===== src/rtl/adc_multi_capture.sv =====
// Trigger-driven burst reader for NCH serial ADCs sharing CNV/SCK, with optional 2^n averaging.
// Result strobes (2^n-1)*P+E+1 edges after the trigger edge; triggers during a burst are dropped and flagged.
module adc_multi_capture #(
    parameter int NCH      = 2,
    parameter int DW       = 14,
    parameter int OUT_W    = 16,
    parameter int CONV_CYC = 22,
    parameter int SCK_DIV  = 1
) (
    input  logic                 clk,
    input  logic                 rstn,
    input  logic                 trigger,
    input  logic [1:0]           avg_log2,
    input  logic [NCH-1:0]       adc_sdo,
    output logic                 adc_cnv,
    output logic                 adc_sck,
    output logic                 busy,
    output logic                 overrun,
    output logic                 data_valid,
    output logic [NCH*OUT_W-1:0] data_value
);
    localparam int AW      = DW + 3;
    localparam int CNT_W   = $clog2(CONV_CYC + 1);
    localparam int DIV_W   = (SCK_DIV > 1) ? $clog2(SCK_DIV) : 1;
    localparam int BIT_W   = (DW > 1) ? $clog2(DW) : 1;
    localparam int DIV_END = (SCK_DIV > 1) ? SCK_DIV - 2 : 0;

    typedef enum logic [2:0] {IDLE, CONV, SHIFT, ACC, RECOVER, DONE} state_t;

    state_t               state, state_nxt;
    logic                 trig_d;
    logic                 rise;
    logic [CNT_W-1:0]     conv_cnt, conv_cnt_nxt;
    logic [DIV_W-1:0]     div_cnt, div_cnt_nxt;
    logic [BIT_W-1:0]     bit_cnt, bit_cnt_nxt;
    logic [2:0]           burst_cnt, burst_cnt_nxt;
    logic [1:0]           avg_l, avg_l_nxt;
    logic [DW-1:0]        shreg [NCH];
    logic [DW-1:0]        shreg_nxt [NCH];
    logic [AW-1:0]        acc [NCH];
    logic [AW-1:0]        acc_nxt [NCH];
    logic                 cnv_nxt, sck_nxt, busy_nxt, overrun_nxt, data_valid_nxt;
    logic [NCH*OUT_W-1:0] data_value_nxt;
    logic                 last_conv;
    logic                 shift_end;

    assign rise      = trigger & ~trig_d;
    assign last_conv = ({1'b0, burst_cnt} == ((4'd1 << avg_l) - 4'd1));

    // With SCK_DIV=1 the final fall and the hand-off to ACC share an edge; otherwise
    // ACC is entered one cycle before the last low phase would end.
    assign shift_end = (bit_cnt == BIT_W'(DW - 1)) &&
                       ((SCK_DIV == 1) ? adc_sck : (!adc_sck && div_cnt == DIV_W'(DIV_END)));

    always_ff @(posedge clk or negedge rstn) begin
        if (!rstn) begin
            state      <= IDLE;
            trig_d     <= 1'b0;
            conv_cnt   <= '0;
            div_cnt    <= '0;
            bit_cnt    <= '0;
            burst_cnt  <= '0;
            avg_l      <= '0;
            adc_cnv    <= 1'b1;
            adc_sck    <= 1'b0;
            busy       <= 1'b0;
            overrun    <= 1'b0;
            data_valid <= 1'b0;
            data_value <= '0;
            for (int i = 0; i < NCH; i++) begin
                shreg[i] <= '0;
                acc[i]   <= '0;
            end
        end else begin
            state      <= state_nxt;
            trig_d     <= trigger;
            conv_cnt   <= conv_cnt_nxt;
            div_cnt    <= div_cnt_nxt;
            bit_cnt    <= bit_cnt_nxt;
            burst_cnt  <= burst_cnt_nxt;
            avg_l      <= avg_l_nxt;
            adc_cnv    <= cnv_nxt;
            adc_sck    <= sck_nxt;
            busy       <= busy_nxt;
            overrun    <= overrun_nxt;
            data_valid <= data_valid_nxt;
            data_value <= data_value_nxt;
            for (int i = 0; i < NCH; i++) begin
                shreg[i] <= shreg_nxt[i];
                acc[i]   <= acc_nxt[i];
            end
        end
    end

    always_comb begin
        state_nxt      = state;
        conv_cnt_nxt   = conv_cnt;
        div_cnt_nxt    = div_cnt;
        bit_cnt_nxt    = bit_cnt;
        burst_cnt_nxt  = burst_cnt;
        avg_l_nxt      = avg_l;
        cnv_nxt        = adc_cnv;
        sck_nxt        = adc_sck;
        busy_nxt       = busy;
        overrun_nxt    = rise && (state != IDLE);
        data_valid_nxt = 1'b0;
        data_value_nxt = data_value;
        shreg_nxt      = shreg;
        acc_nxt        = acc;

        case (state)
            IDLE: begin
                if (rise) begin
                    avg_l_nxt     = avg_log2;
                    burst_cnt_nxt = '0;
                    conv_cnt_nxt  = '0;
                    cnv_nxt       = 1'b0;
                    busy_nxt      = 1'b1;
                    for (int i = 0; i < NCH; i++) acc_nxt[i] = '0;
                    state_nxt     = CONV;
                end
            end
            CONV: begin
                if (conv_cnt == CNT_W'(CONV_CYC - 1)) begin
                    sck_nxt     = 1'b1;
                    div_cnt_nxt = '0;
                    bit_cnt_nxt = '0;
                    state_nxt   = SHIFT;
                end else begin
                    conv_cnt_nxt = conv_cnt + CNT_W'(1);
                end
            end
            SHIFT: begin
                if (div_cnt == DIV_W'(SCK_DIV - 1)) begin
                    div_cnt_nxt = '0;
                    if (adc_sck) begin
                        // ADC data is stable through the high phase; capture as SCK falls
                        sck_nxt = 1'b0;
                        for (int i = 0; i < NCH; i++) shreg_nxt[i] = DW'({shreg[i], adc_sdo[i]});
                    end else begin
                        sck_nxt     = 1'b1;
                        bit_cnt_nxt = bit_cnt + BIT_W'(1);
                    end
                end else begin
                    div_cnt_nxt = div_cnt + DIV_W'(1);
                end
                if (shift_end) state_nxt = ACC;
            end
            ACC: begin
                for (int i = 0; i < NCH; i++) acc_nxt[i] = acc[i] + AW'(shreg[i]);
                cnv_nxt      = 1'b1;
                conv_cnt_nxt = '0;
                if (last_conv) begin
                    state_nxt = DONE;
                end else begin
                    burst_cnt_nxt = burst_cnt + 3'd1;
                    state_nxt     = RECOVER;
                end
            end
            RECOVER: begin
                if (conv_cnt == CNT_W'(1)) begin
                    cnv_nxt      = 1'b0;
                    conv_cnt_nxt = '0;
                    state_nxt    = CONV;
                end else begin
                    conv_cnt_nxt = conv_cnt + CNT_W'(1);
                end
            end
            DONE: begin
                for (int i = 0; i < NCH; i++)
                    data_value_nxt[i*OUT_W +: OUT_W] = OUT_W'(acc[i] >> avg_l);
                data_valid_nxt = 1'b1;
                busy_nxt       = 1'b0;
                state_nxt      = IDLE;
            end
            default: state_nxt = IDLE;
        endcase
    end
endmodule


===== config.mk =====
export PLATFORM = ihp-sg13g2
export DESIGN_NAME = adc_multi_capture
export DESIGN_NICKNAME = d
export VERILOG_FILES = /design/src/rtl/adc_multi_capture.sv
export SDC_FILE = /design/constraint.sdc
export NUM_CORES = 1
export LEC_CHECK = 0
export ABC_CLOCK_PERIOD_IN_PS = 4300
export BUFFER_PORTS_ARGS = -buffer_cell sg13g2_buf_1
export CAP_MARGIN = 20
export CORE_ASPECT_RATIO = 1.2
export CORE_MARGIN = 20
export CORE_UTILIZATION = 65
export DETAILED_ROUTE_END_ITERATION = 6
export PLACE_DENSITY = 0.87
export SLEW_MARGIN = 0
export SYNTH_ARGS = -nofsm -noshare
export SYNTH_HDL_FRONTEND = slang
export SYNTH_SLANG_ARGS = --single-unit

===== constraint.sdc =====
create_clock -name clk -period 4.3 [get_ports clk]
set_input_delay 0.43 -clock clk [delete_from_list [all_inputs] [get_ports clk]]
set_output_delay 0.43 -clock clk [all_outputs]
set_load 0.01 [all_outputs]

Word level (Yosys, flattened, before mapping)
Index checks and enable logic that the tools add are counted.
{"block": "word_totals", "register_bits": 118, "input_bits": 7, "elab_cells": 99, "output_inout_bits": 37}
{"block": "op_classes", "addsub": 7, "bitwise_logic": 3, "muxes": 32, "n_shift": 3, "reduce_logical": 20, "eq_ne": 17}
{"cell": "$pmux 34 s2", "count": 1}
{"cell": "$add 17x14->17", "count": 2}
{"cell": "$mux 34", "count": 1}
{"cell": "$shr 17x2->16", "count": 2}
{"cell": "$pmux 5 s4", "count": 1}
{"cell": "$mux 3", "count": 6}
{"cell": "$ne 2x2->1 const B", "count": 8}
{"cell": "$mux 5", "count": 3}
{"cell": "$pmux 3 s5", "count": 1}
{"cell": "$reduce_and 3->1", "count": 5}
{"cell": "$mux 4", "count": 3}
{"cell": "$mux 1", "count": 10}
{"cell": "$pmux 4 s2", "count": 1}
{"cell": "$reduce_and 2->1", "count": 4}
{"cell": "$reduce_and 4->1", "count": 2}
{"cell": "$eq 3x2->1 const B", "count": 2}
{"cell": "$eq 3x3->1 const B", "count": 2}
{"cell": "$pmux 1 s2", "count": 3}
{"cell": "$pmux 3 s2", "count": 1}
{"cell": "$reduce_bool 2->1", "count": 3}
{"cell": "$reduce_bool 3->1", "count": 2}
{"cell": "$add 5x1->5 const B", "count": 1}
{"cell": "$eq 5x1->1 const B", "count": 1}
{"cell": "$eq 5x5->1 const B", "count": 1}
{"cell": "14 further kinds", "count": 16}

Depth between registers and ports, before layout
Gate-level depths: netlist (run 1).
{"block": "logic_depth", "ltp_word": 5, "mapped_depth": 12, "mapped_depth_nobuf": 10}

Worst setup path after synthesis (run 1)
Ideal clock, no wire load.
{"block": "synth_path", "path_type": "reg2reg", "from": "register acc[1] (netlist bit)", "to": "register acc[16] (netlist bit)", "synth_period_minus_slack_ns": 1.690, "setup_ns": 0.122, "arrival_time_ns": 1.568, "slack_ns": 2.610, "t_required_ns": 4.178, "path_stages_with_launch": 12, "path_cell_list": "dfrbpq_1 -> a22oi_1 -> o21ai_1 -> a221oi_1 -> buf_4 -> a221oi_1 -> or4_2 -> a221oi_1 -> nor3_1 -> a21o_1 -> nand4_1 -> mux2_1"}
{"block": "synth_via", "elab_chain_cells": 2}
{"item": "start, declared", "line_no": "40", "source": "logic [AW-1:0] acc [NCH];"}
{"item": "start signal, assigned by index", "line_no": "90", "source": "acc[i] <= acc_nxt[i];"}
{"item": "$add 17x14->17", "line_no": "150", "source": "for (int i = 0; i < NCH; i++) acc_nxt[i] = acc[i] + AW'(shreg[i]);"}
{"item": "$pmux 34 s2", "line_no": "111", "source": "case (state)"}
Every way passes these cells.
A chain may end at the register's enable or synchronous reset.

Worst setup path after layout (run 1)
{"block": "layout_path", "from": "register acc[19] (netlist bit)", "to": "register acc[33] (netlist bit)"}
The elaborated chain is that of the path after synthesis.

==> results of run 1 <==
==> metal layers <==
metal   wire length, um  GRT usage, %  share of wire, %
Metal5                1             0            0.0044
Metal3             8250          11.9                36
Metal4             1450         0.329               6.4
Metal2            13100          28.8                57
==> cell usage in the layout (no fill, tap or decap), drive strengths merged <==
cell,synthesis,routed
nor4,5,5
a21oi,38,38
a221oi,9,9
or3,8,8
nand4,5,5
dfrbpq,117,117
and2,15,15
mux4,19,19
nand2,74,74
nand3b,6,6
nor3,18,18
a22oi,12,12
or4,2,2
o21ai,88,88
nor2,39,39
mux2,71,71
or2,18,18
inv,36,47
xor2,12,12
xnor2,16,16
nand3,10,10
nor2b,10,10
nand2b,6,6
and3,3,3
a21o,15,15
buf,76,157
==> flip-flops by register name, summed over array words and instances, names as in the netlist <==
name,flops
data_value,32
burst_cnt,3
state,3
adc_sck,1
bit_cnt,4
trig_d,1
data_valid,1
overrun,1
busy,1
adc_cnv,1
acc,34
conv_cnt,5
shreg,28
avg_l,2
==> stage by stage <==
stage	hold WS, ps	cell area, um2	instances
floorplan	272	12700	728
global placement	274	12600	760
detailed placement	277	12600	760
CTS	164	14200	820
global route	168	14200	820
finish	182	14200	820
==> kinds of logic (layout without fill, tap and decap cells) <==
logic type | count (synthesis) | in the layout
buffers and inverters | 112 | 204
AOI/OAI and AO/OA | 162 | 162
xor gates and xnor gates | 28 | 28
and+or+nand+nor | 219 | 219
DFF | 117 | 117
muxes | 90 | 90
==> cell type report <==
type                       count  area, um2
clock buffer                  49       1500
clock inverter                11       59.9
fill                         677       4570
inverter                      36        196
multi-input combinational    499       5900
sequential                   117       5730
timing repair buffer         108        784
==> critical path: stages, from the launching register on <==
cell	delay, ps
dfrbpq_1	250
or2_2	140
nand4_1	160
nand4_1	120
nand3_1	190
a221oi_1	350
nor4_1	140
nor3_1	160
a22oi_1	160
nand3b_1	160
mux2_1	160
==> worst max-delay path by stage <==
stage                    to     start  slack (ps)
global route        acc[33]   acc[19]        1970
global placement    acc[16]    acc[1]        2370
CTS                 acc[16]  shreg[3]        2220
detailed placement  acc[16]  shreg[0]        2270
finish              acc[33]   acc[19]        2180
floorplan           acc[16]    acc[1]        2610
==> power by group <==
| group | internal, W | total [W] | switching (W) |
|---|---|---|---|
| combinational | 0.0000246 | 0.0000641 | 0.0000394 |
| clock | 0.00111 | 0.00154 | 0.000430 |
| sequential | 0.00143 | 0.00145 | 0.0000125 |
==> qor.yml, run 1 <==
synth:
  synth_compound_area_share_pct: 12.5
  syn_inst: 728
  synth-simple-area-share_pct: 14.9
  synth_xor_area_share_pct: 3.19
  synth_top_cell_by_area: "dfrbpq_1"
  ys_seq_elements: 117
  synth.most_common_cell: "dfrbpq_1"
  synth_warnings: 1
  synth_cell_type_count: 32
  synth_common_cells: "dfrbpq_1, o21ai_1, nand2_1, mux2_1, nor2_1"
  synth_comb_area_leader: "multiplexers"
  synthTopCellsByArea: "dfrbpq_1, mux2_1, o21ai_1"
  postSynthAreaPerCell_um2: 17.5
  syn_nets: 735
  synth-seq-area-share_pct: 45.0
  synth.cell_area_mm2: 0.0127
  synth_mux_area_share_pct: 15.8
  synth_ff_type: "dfrbpq_1"
  post-synth-top-area-fraction_pct: 45.0
floorplanning:
  die_h_um: 193
  taps: 0
  coreArea_mm2: 0.0188
  start_util_pct: 67.9
  die_x_um: 168
  num_rows: 39
  dieArea_mm2: 0.0324
  pin_count: 44
routing:
  vias: 5696
  drc: 0
  routedWlPerCell_um: 27.8
  wirelength_um: 22800
  drt_pass1_iterations: 5
  ant_nets: 0
  vias_per_cell: 6.95
  drtIter0Drc: 517
worst_setup_path:
  required_ps: 4540
  rr_endpoint: "acc[33]"
  end_kind: "flop"
  regToRegStartpoint: "acc[19]"
  worstSetupStartpointType: "flop"
  rr_worst_depth: 10
  arrival_ps: 2370
  crit_type: "reg2reg"
  r2r_slack_ps: 2180
  crit_path_max_fanout: 7
clocking:
  postCtsSetupRepairBufs: 0
  cts-hold-fix-buffers: 0
  cts_made_buffers: 49
  clockBufferDepth: 3
  cts.sinks: 117
  clkSlewWorstSetupHoldPaths_ps: 20
  cts_max_level: 5
  cts_tree: "built"
  cts_resized: 0
  root_buffer: "buf_8"
  clk_latency_ps: 370
final_layout:
  diodes: 0
  finalNetCount: 818
  fin_util_pct: 75.6
  drive_above_1_share_pct: 6.83
  area_delta_synth_final_pct: 11.4
placed_design:
  hpwl_um: 15600
  place_congestion: 0.498
  dp_worst_setup_slack_ps: 2270
  io_buffers: 43
sta:
  fmax_mhz: 471
  clock-skew-final_ps: 15.8
  fin_crit_ps: 2120
  setup_viol: 0
  rsz0062_at_grt: "false"
  fin_crit_sh_pct: 49.4
  hold_violations: 0
  drv_slew: 0
  slew_headroom_pct: 81.4
  fin_ws_ps: 2180
  fin_tns_setup_ps: 0
  tightest_slew_ps: 466
  drv_fanout: 1
power_and_ir_drop:
  ir_worst_vdd_mv: 3.23
  power_w: 0.00305
  p_leak_nw: 415
  powerDensity_mw_per_mm2: 215
global_routing:
  grt_pass1_vias: 5501
  antenna_found_initial: 0
  grt_pass1_wl_um: 36700
  grt_max_degree: 17
  track_usage_pct: 9.67
  grt.overflow.total: 0
min_path:
  min_path_type: "in2reg"
  min_from: "trigger"
  holdPathEnd: "trig_d"
  hold_depth: 1
job:
  maxCapViolCount: 0
status:
  violations: "fanout limit"
  status: "complete, but fails checks"
Power figures use the tool's default switching activity.
==> run 2, diff against run 1 <==
- ABC_AREA: unset -> 1
- ABC_CLOCK_PERIOD_IN_PS: 4300 -> 2000
- CORE_UTILIZATION: 65 -> 61
- PLACE_DENSITY: 0.87 -> 0.83
- clock period: 4.3 -> 2 ns (I/O delays scaled with it)
==> run 2 against run 1 <==
- the run still ends with fanout limit unresolved
- die area down 1.4%
- clock power up 110%
- first-iteration DRC count fell by 21%
- wire length fell by 1.2%
- area after synthesis shrank 7.8%
- core utilization fell by 0.37 points
- synthesized cell count rose by 13%
- clock skew down 9.2 ps
- setup slack worse by 1900 ps
- critical endpoint is now acc[1]
- largest cell class is now flip-flops and latches
- largest power group is now sequential cells
==> qor.yml, run 2 <==
worst_setup_path:
  required_ps: 2230  # -2310 ps
  slowest_delay_ps: 230  # -120 ps
  path_cells: "nor2_1, inv_1, nor2_1, inv_1, nor3_2, nor2_2, inv_2, buf_2, buf_1, o21ai_1"
  end_kind: "flop"
  crit_type: "reg2reg"
  worstSetupStartpointType: "flop"
  crit_family: "simple AND/OR/NAND/NOR gates"
  crit_path_max_fanout: 8  # +1
  cpMaxStageDelayCell: "nor3_2"
  arrival_ps: 1980  # -390 ps
  critical_path_buf_inv_count: 5  # +5
sta:
  fmax_mhz: 572  # +21%
  clock-skew-final_ps: 6.51  # -9.25 ps
  tightest_slew_ps: 452  # -14.2 ps
  fin_crit_sh_pct: 87.4  # +38 points
  setup_viol: 0  # unchanged
  drv_slew: 0  # unchanged
  rsz0062_at_grt: "false"
  slew_headroom_pct: 82.0  # +0.57 points
  fin_crit_ps: 1750  # -376 ps
  fin_tns_setup_ps: 0  # unchanged
  drv_fanout: 1  # unchanged
  hold_violations: 0  # unchanged
clocking:
  clkSlewWorstSetupHoldPaths_ps: 20  # about the same
  cts_made_buffers: 49  # unchanged
  clockBufferDepth: 3  # unchanged
  root_buffer: "buf_8"
  cts.sinks: 117  # unchanged
  cts_max_level: 5  # unchanged
  clk_latency_ps: 360  # about the same
  cts_tree: "built"
routing:
  vias: 5964  # +4.7%
  routedWlPerCell_um: 23.3  # -16%
  drtIter0Drc: 407  # -21%
  drc: 0  # unchanged
  wirelength_um: 22500  # -1.2%
  vias_per_cell: 6.18  # -11%
  drt_pass1_iterations: 5  # unchanged
  ant_nets: 0  # unchanged
min_path:
  min_path_type: "in2async"
global_routing:
  grt_pass1_wl_um: 36300  # -1.0%
  grt_max_degree: 17  # unchanged
  grt.overflow.total: 0  # unchanged
  antenna_found_initial: 0  # unchanged
  track_usage_pct: 9.65  # -0.016 points
  grt_pass1_vias: 5647  # +2.7%
synth:
  syn_inst: 820  # +13%
  synth_top_cell_by_area: "dfrbpq_1"
  syn_nets: 827  # +13%
  post-synth-top-area-fraction_pct: 48.9  # +3.8 points
  synth_common_cells: "nand2_1, o21ai_1, dfrbpq_1, inv_1, nor2_1"
  synth_ff_type: "dfrbpq_1"
  synth_cell_type_count: 29  # -9.4%
  synth.cell_area_mm2: 0.0117  # -7.8%
  synth_warnings: 1  # unchanged
  ys_seq_elements: 117  # unchanged
  postSynthAreaPerCell_um2: 14.3  # -18%
  synthTopCellsByArea: "dfrbpq_1, nand2_1, o21ai_1"
  synth.most_common_cell: "nand2_1"
  synth-seq-area-share_pct: 48.9  # +3.8 points
status:
  status: "complete, but fails checks"
  violations: "fanout limit"
final_layout:
  diodes: 0  # unchanged
  final_area_mm2: 0.0140  # -1.2%
  finalNetCount: 963  # +18%
  area_delta_synth_final_pct: 19.4
  drive_above_1_share_pct: 10.3  # +3.4 points
  final_cell_mix: "nand2_1, o21ai_1, dfrbpq_1"
  largest_reg_flops: 34  # unchanged
  final_common_cell: "nand2_1"
  fin_util_pct: 75.2  # -0.37 points
  largest_register: "acc"
  top_regs: "acc (34), data_value (32), shreg (28)"
placed_design:
  place_congestion: 0.543  # +9.2%
  hpwl_um: 16000  # +2.7%
  io_buffers: 43  # unchanged
  place_area_mm2: 0.0124  # -2.1%
floorplanning:
  start_util_pct: 63.0  # -4.8 points
  die_h_um: 192  # -0.71%
  num_rows: 39  # unchanged
  taps: 0  # unchanged
  die_x_um: 167  # -0.69%
  dieArea_mm2: 0.0320  # -1.4%
  coreArea_mm2: 0.0186  # -0.75%
  pin_count: 44  # unchanged
job:
  maxCapViolCount: 0  # unchanged
power_and_ir_drop:
  powerDensity_mw_per_mm2: 713  # +230%
  p_leak_nw: 400  # -3.7%
  ir_worst_vdd_mv: 12.3  # +280%
-- run 2: worst register-to-register path, delay by kind of cell, from the launching register on --
family	cells	stage delay, ps
buf+inv	5	650
simple gates	4	660
compound gates	1	110
flops	1	200
-- run 2: area by class of cell --
cell class / instances / area [um2]
Multi-Input combinational cell: 566 / 5200
Sequential cell: 117 / 5730
Inverter: 107 / 586
Clock buffer: 49 / 1500
Timing Repair Buffer: 115 / 925
Clock inverter: 11 / 59.9
Fill cell: 763 / 4610
-- run 2: where the power goes --
group,switching (W),internal [W]
sequential,0.000308,0.00390
combinational,0.00149,0.000982
clock,0.000927,0.00238
total,0.00272,0.00726
-- run 2: worst paths after layout --
| kind | cells past startpoint | slack (ps) | from | end |
|---|---|---|---|---|
| hold reg to reg | 2 | 290 | data_value[8] | data_value[8] |
| setup reg to reg | 10 | 250 | state[1] | acc[1] |
| hold / removal | 1 | 160 | rstn | busy |
| max in group asynchronous | 4 | 1210 | rstn | data_value[22] |
| min in group clk | 2 | 290 | data_value[8] | data_value[8] |
| setup / recovery | 10 | 250 | state[1] | acc[1] |
-- run 2: repair_timing --
action	CTS	global route
hold buffers	4	1
endpoints found under the hold margin	4	1
setup buffers	0	0
resized for setup	0	1
endpoints found under the setup margin	0	4
-- run 2: routing by layer --
metal   wire length [um]  share of wire [%]  vias up  GRT usage (%)
Metal1                 -                  -     3038              -
Metal2             12700                 56     2679           27.7
Metal3              8550                 38      240           12.8
Metal4              1240                5.5        7         0.0431
Metal5                29               0.13        -              0
-- run 2: logic make-up (layout without fill, tap and decap cells) --
logic type | Yosys count | after routing | synth area share [%]
AOI/OAI and AO/OA | 184 | 184 | 14.4
xor gates and xnor gates | 7 | 7 | 0.866
DFF | 117 | 117 | 48.9
muxes | 31 | 31 | 4.79
and+or+nand+nor | 344 | 344 | 24.2
buffers and inverters | 137 | 282 | 6.88
-- run 2: metrics by stage --
| step | power, W | hold slack (ps) | instances | setup WS (ps) |
|---|---|---|---|---|
| floorplan | 0.00595 | 232 | 820 | 540 |
| global placement | 0.00649 | 273 | 900 | 258 |
| detailed placement | 0.00661 | 280 | 900 | 231 |
| CTS | 0.00997 | 2.25 | 964 | 196 |
| global route | 0.0105 | 187 | 965 | 74.7 |
| finish | 0.00999 | 164 | 965 | 253 |
==> run 3, diff against run 2 <==
- SETUP_SLACK_MARGIN: unset -> 0.4
- SLEW_MARGIN: 0 -> unset
==> run 3 against run 2 <==
- the flow still finishes with violations (fanout limit)
- first-iteration DRC count grew 45%
- critical path type unchanged
- final cell count is 9.9% higher
- global-route usage rose by 1.4 points
- clock power hardly changed
- critical endpoint is now acc[19]
- wire length up 21%
- sequential power barely moved
- die area did not move
==> qor.yml, run 3 (same netlist as run 2, synthesis figures left out) <==
status:
  status: "complete, but fails checks"
  violations: "fanout limit"
global_routing:
  grt_max_degree: 17  # unchanged
  grt_pass1_vias: 6129  # +8.5%
  grt_pass1_wl_um: 41200  # +13%
  track_usage_pct: 11.0  # +1.4 points
  antenna_found_initial: 0  # unchanged
  grt.overflow.total: 0  # unchanged
final_layout:
  finalNetCount: 1059  # +10%
  multi_input_area_mm2: 0.00526  # +1.2%
  top_regs: "acc (34), data_value (32), shreg (28)"
  area_delta_synth_final_pct: 26.2
  final_cell_mix: "buf_1, nand2_1, o21ai_1"
  num-fill-cells: 640  # -16%
  fin_util_pct: 79.5  # +4.3 points
  largest_reg_flops: 34  # unchanged
  final_cells: 1061  # +9.9%
  diodes: 0  # unchanged
  final_common_cell: "buf_1"
  largest_register: "acc"
  regArea_mm2: 0.00575  # +0.25%
  drive_above_1_share_pct: 12.4  # +2.2 points
sta:
  tightest_slew_ps: 328  # -124 ps
  slew_headroom_pct: 86.9  # +5.0 points
  fin_ws_ps: 81.0  # -172 ps
  fin_crit_ps: 1920  # +172 ps
  fin_crit_sh_pct: 96.0  # +8.6 points
  drv_slew: 0  # unchanged
  hold_violations: 0  # unchanged
  clock-skew-final_ps: 6.35  # -0.167 ps
  rsz0062_at_grt: "true"
  hold_ws_ps: 171  # +7.37 ps
  setup_viol: 0  # unchanged
  fmax_mhz: 521  # -9.0%
  drv_fanout: 1  # unchanged
routing:
  route.metal3.wl_um: 9500  # +11%
  routedWlPerCell_um: 25.7  # +10%
  vias: 6830  # +15%
  drtIter0Drc: 592  # +45%
  ant_nets: 0  # unchanged
  vias_per_cell: 6.44  # +4.2%
  drt_pass1_iterations: 4  # -1
  wirelength_um: 27200  # +21%
  wl_metal4_um: 3480  # +180%
  drc: 0  # unchanged
  wl_metal2_um: 14100  # +11%
clocking:
  cts_made_buffers: 49  # unchanged
  clkSlewWorstSetupHoldPaths_ps: 30  # about the same
  clockBufferDepth: 3  # unchanged
  root_buffer: "buf_8"
  cts_max_level: 5  # unchanged
  cts.sinks: 117  # unchanged
  cts_tree: "built"
  clk_latency_ps: 360  # about the same
placed_design:
  dpl.cell_count: 900  # unchanged
  dp_worst_setup_slack_ps: 231  # unchanged
  hpwl_um: 16000  # unchanged
  place_congestion: 0.543  # unchanged
  io_buffers: 43  # unchanged
worst_setup_path:
  cpMaxStageDelayCell: "dfrbpq_2"
  end_kind: "flop"
  worstSetupStartpointType: "flop"
  critical_path_buf_inv_count: 18  # +13
  crit_family: "buffers and inverters"
  r2r_slack_ps: 80  # -170 ps
  path_cells: "nand2_2, o21ai_1, buf_1, buf_1, buf_1, buf_1, buf_1, buf_1, buf_1, buf_1, buf_1, buf_1, buf_1, buf_1, buf_1, buf_1, buf_1, buf_1, buf_1, buf_2, nor2_2, o21ai_1"
  arrival_ps: 2150  # +170 ps
  cpMostUsedCell: "buf_1"
  regToRegStartpoint: "acc[17]"
  crit_type: "reg2reg"
  slowest_delay_ps: 190  # -40 ps
  required_ps: 2230  # about the same
  startpoint: "acc[17]"
  crit_path_max_fanout: 3  # -5
power_and_ir_drop:
  powerDensity_mw_per_mm2: 708  # -0.71%
  ir_worst_vdd_mv: 18.4  # +49%
  p_leak_nw: 375  # -6.1%
min_path:
  min_path_type: "in2async"
floorplanning:
  taps: 0  # unchanged
  die_x_um: 167  # unchanged
  pin_count: 44  # unchanged
  start_util_pct: 63.0  # unchanged
  die_h_um: 192  # unchanged
  dieArea_mm2: 0.0320  # unchanged
  coreArea_mm2: 0.0186  # unchanged
  num_rows: 39  # unchanged
job:
  maxCapViolCount: 0  # unchanged
## run 3: changes by cell type in the layout (fill, tap and decap cells not counted), sizes merged
cell / previous run / this run
buf: 159 / 255
## run 3: final timing paths
kind / depth (start not counted) / endpoint
setup / recovery: 22 / acc[19]
hold / removal: 1 / busy
setup reg to reg: 22 / acc[19]
hold reg to reg: 2 / data_value[8]
max in group asynchronous: 4 / data_value[22]
min in group clk: 2 / data_value[8]
## run 3: through the flow
stage               area [um2]  power, W  TNS, ps
detailed placement       12400   0.00661        0
global placement         12400   0.00649        0
floorplan                11700   0.00595        0
global route             14800    0.0110    -40.4
CTS                      14500    0.0101        0
finish                   14800    0.0105        0
## run 3: per-layer routing
metal   global-route usage (%)  vias to the layer above  part of all wire, %
Metal1                       -                     3237                    -
Metal2                    31.9                     3105                   52
Metal3                    13.6                      471                   35
Metal4                    1.09                       17                   13
Metal5                       0                        -                 0.60
## run 3: power by group
part           internal [W]  switching [W]
Sequential          0.00391       0.000326
Clock               0.00238       0.000949
Combinational       0.00118        0.00174
## run 3: timing repair
item,4_1_cts,5_1_grt
setup buffers,73,23
hold buffers,4,1
pin swaps,7,12
setup endpoints to repair,20,53
resized for setup,9,26
hold endpoints to repair,4,1
## run 3: cell type report
cell class                 count  share of cell area, %
multi-input combinational    566                   35.5
sequential                   117                   38.8
clock inverter                11                  0.405
clock buffer                  49                   10.2
inverter                     107                   3.97
timing repair buffer         211                   11.1
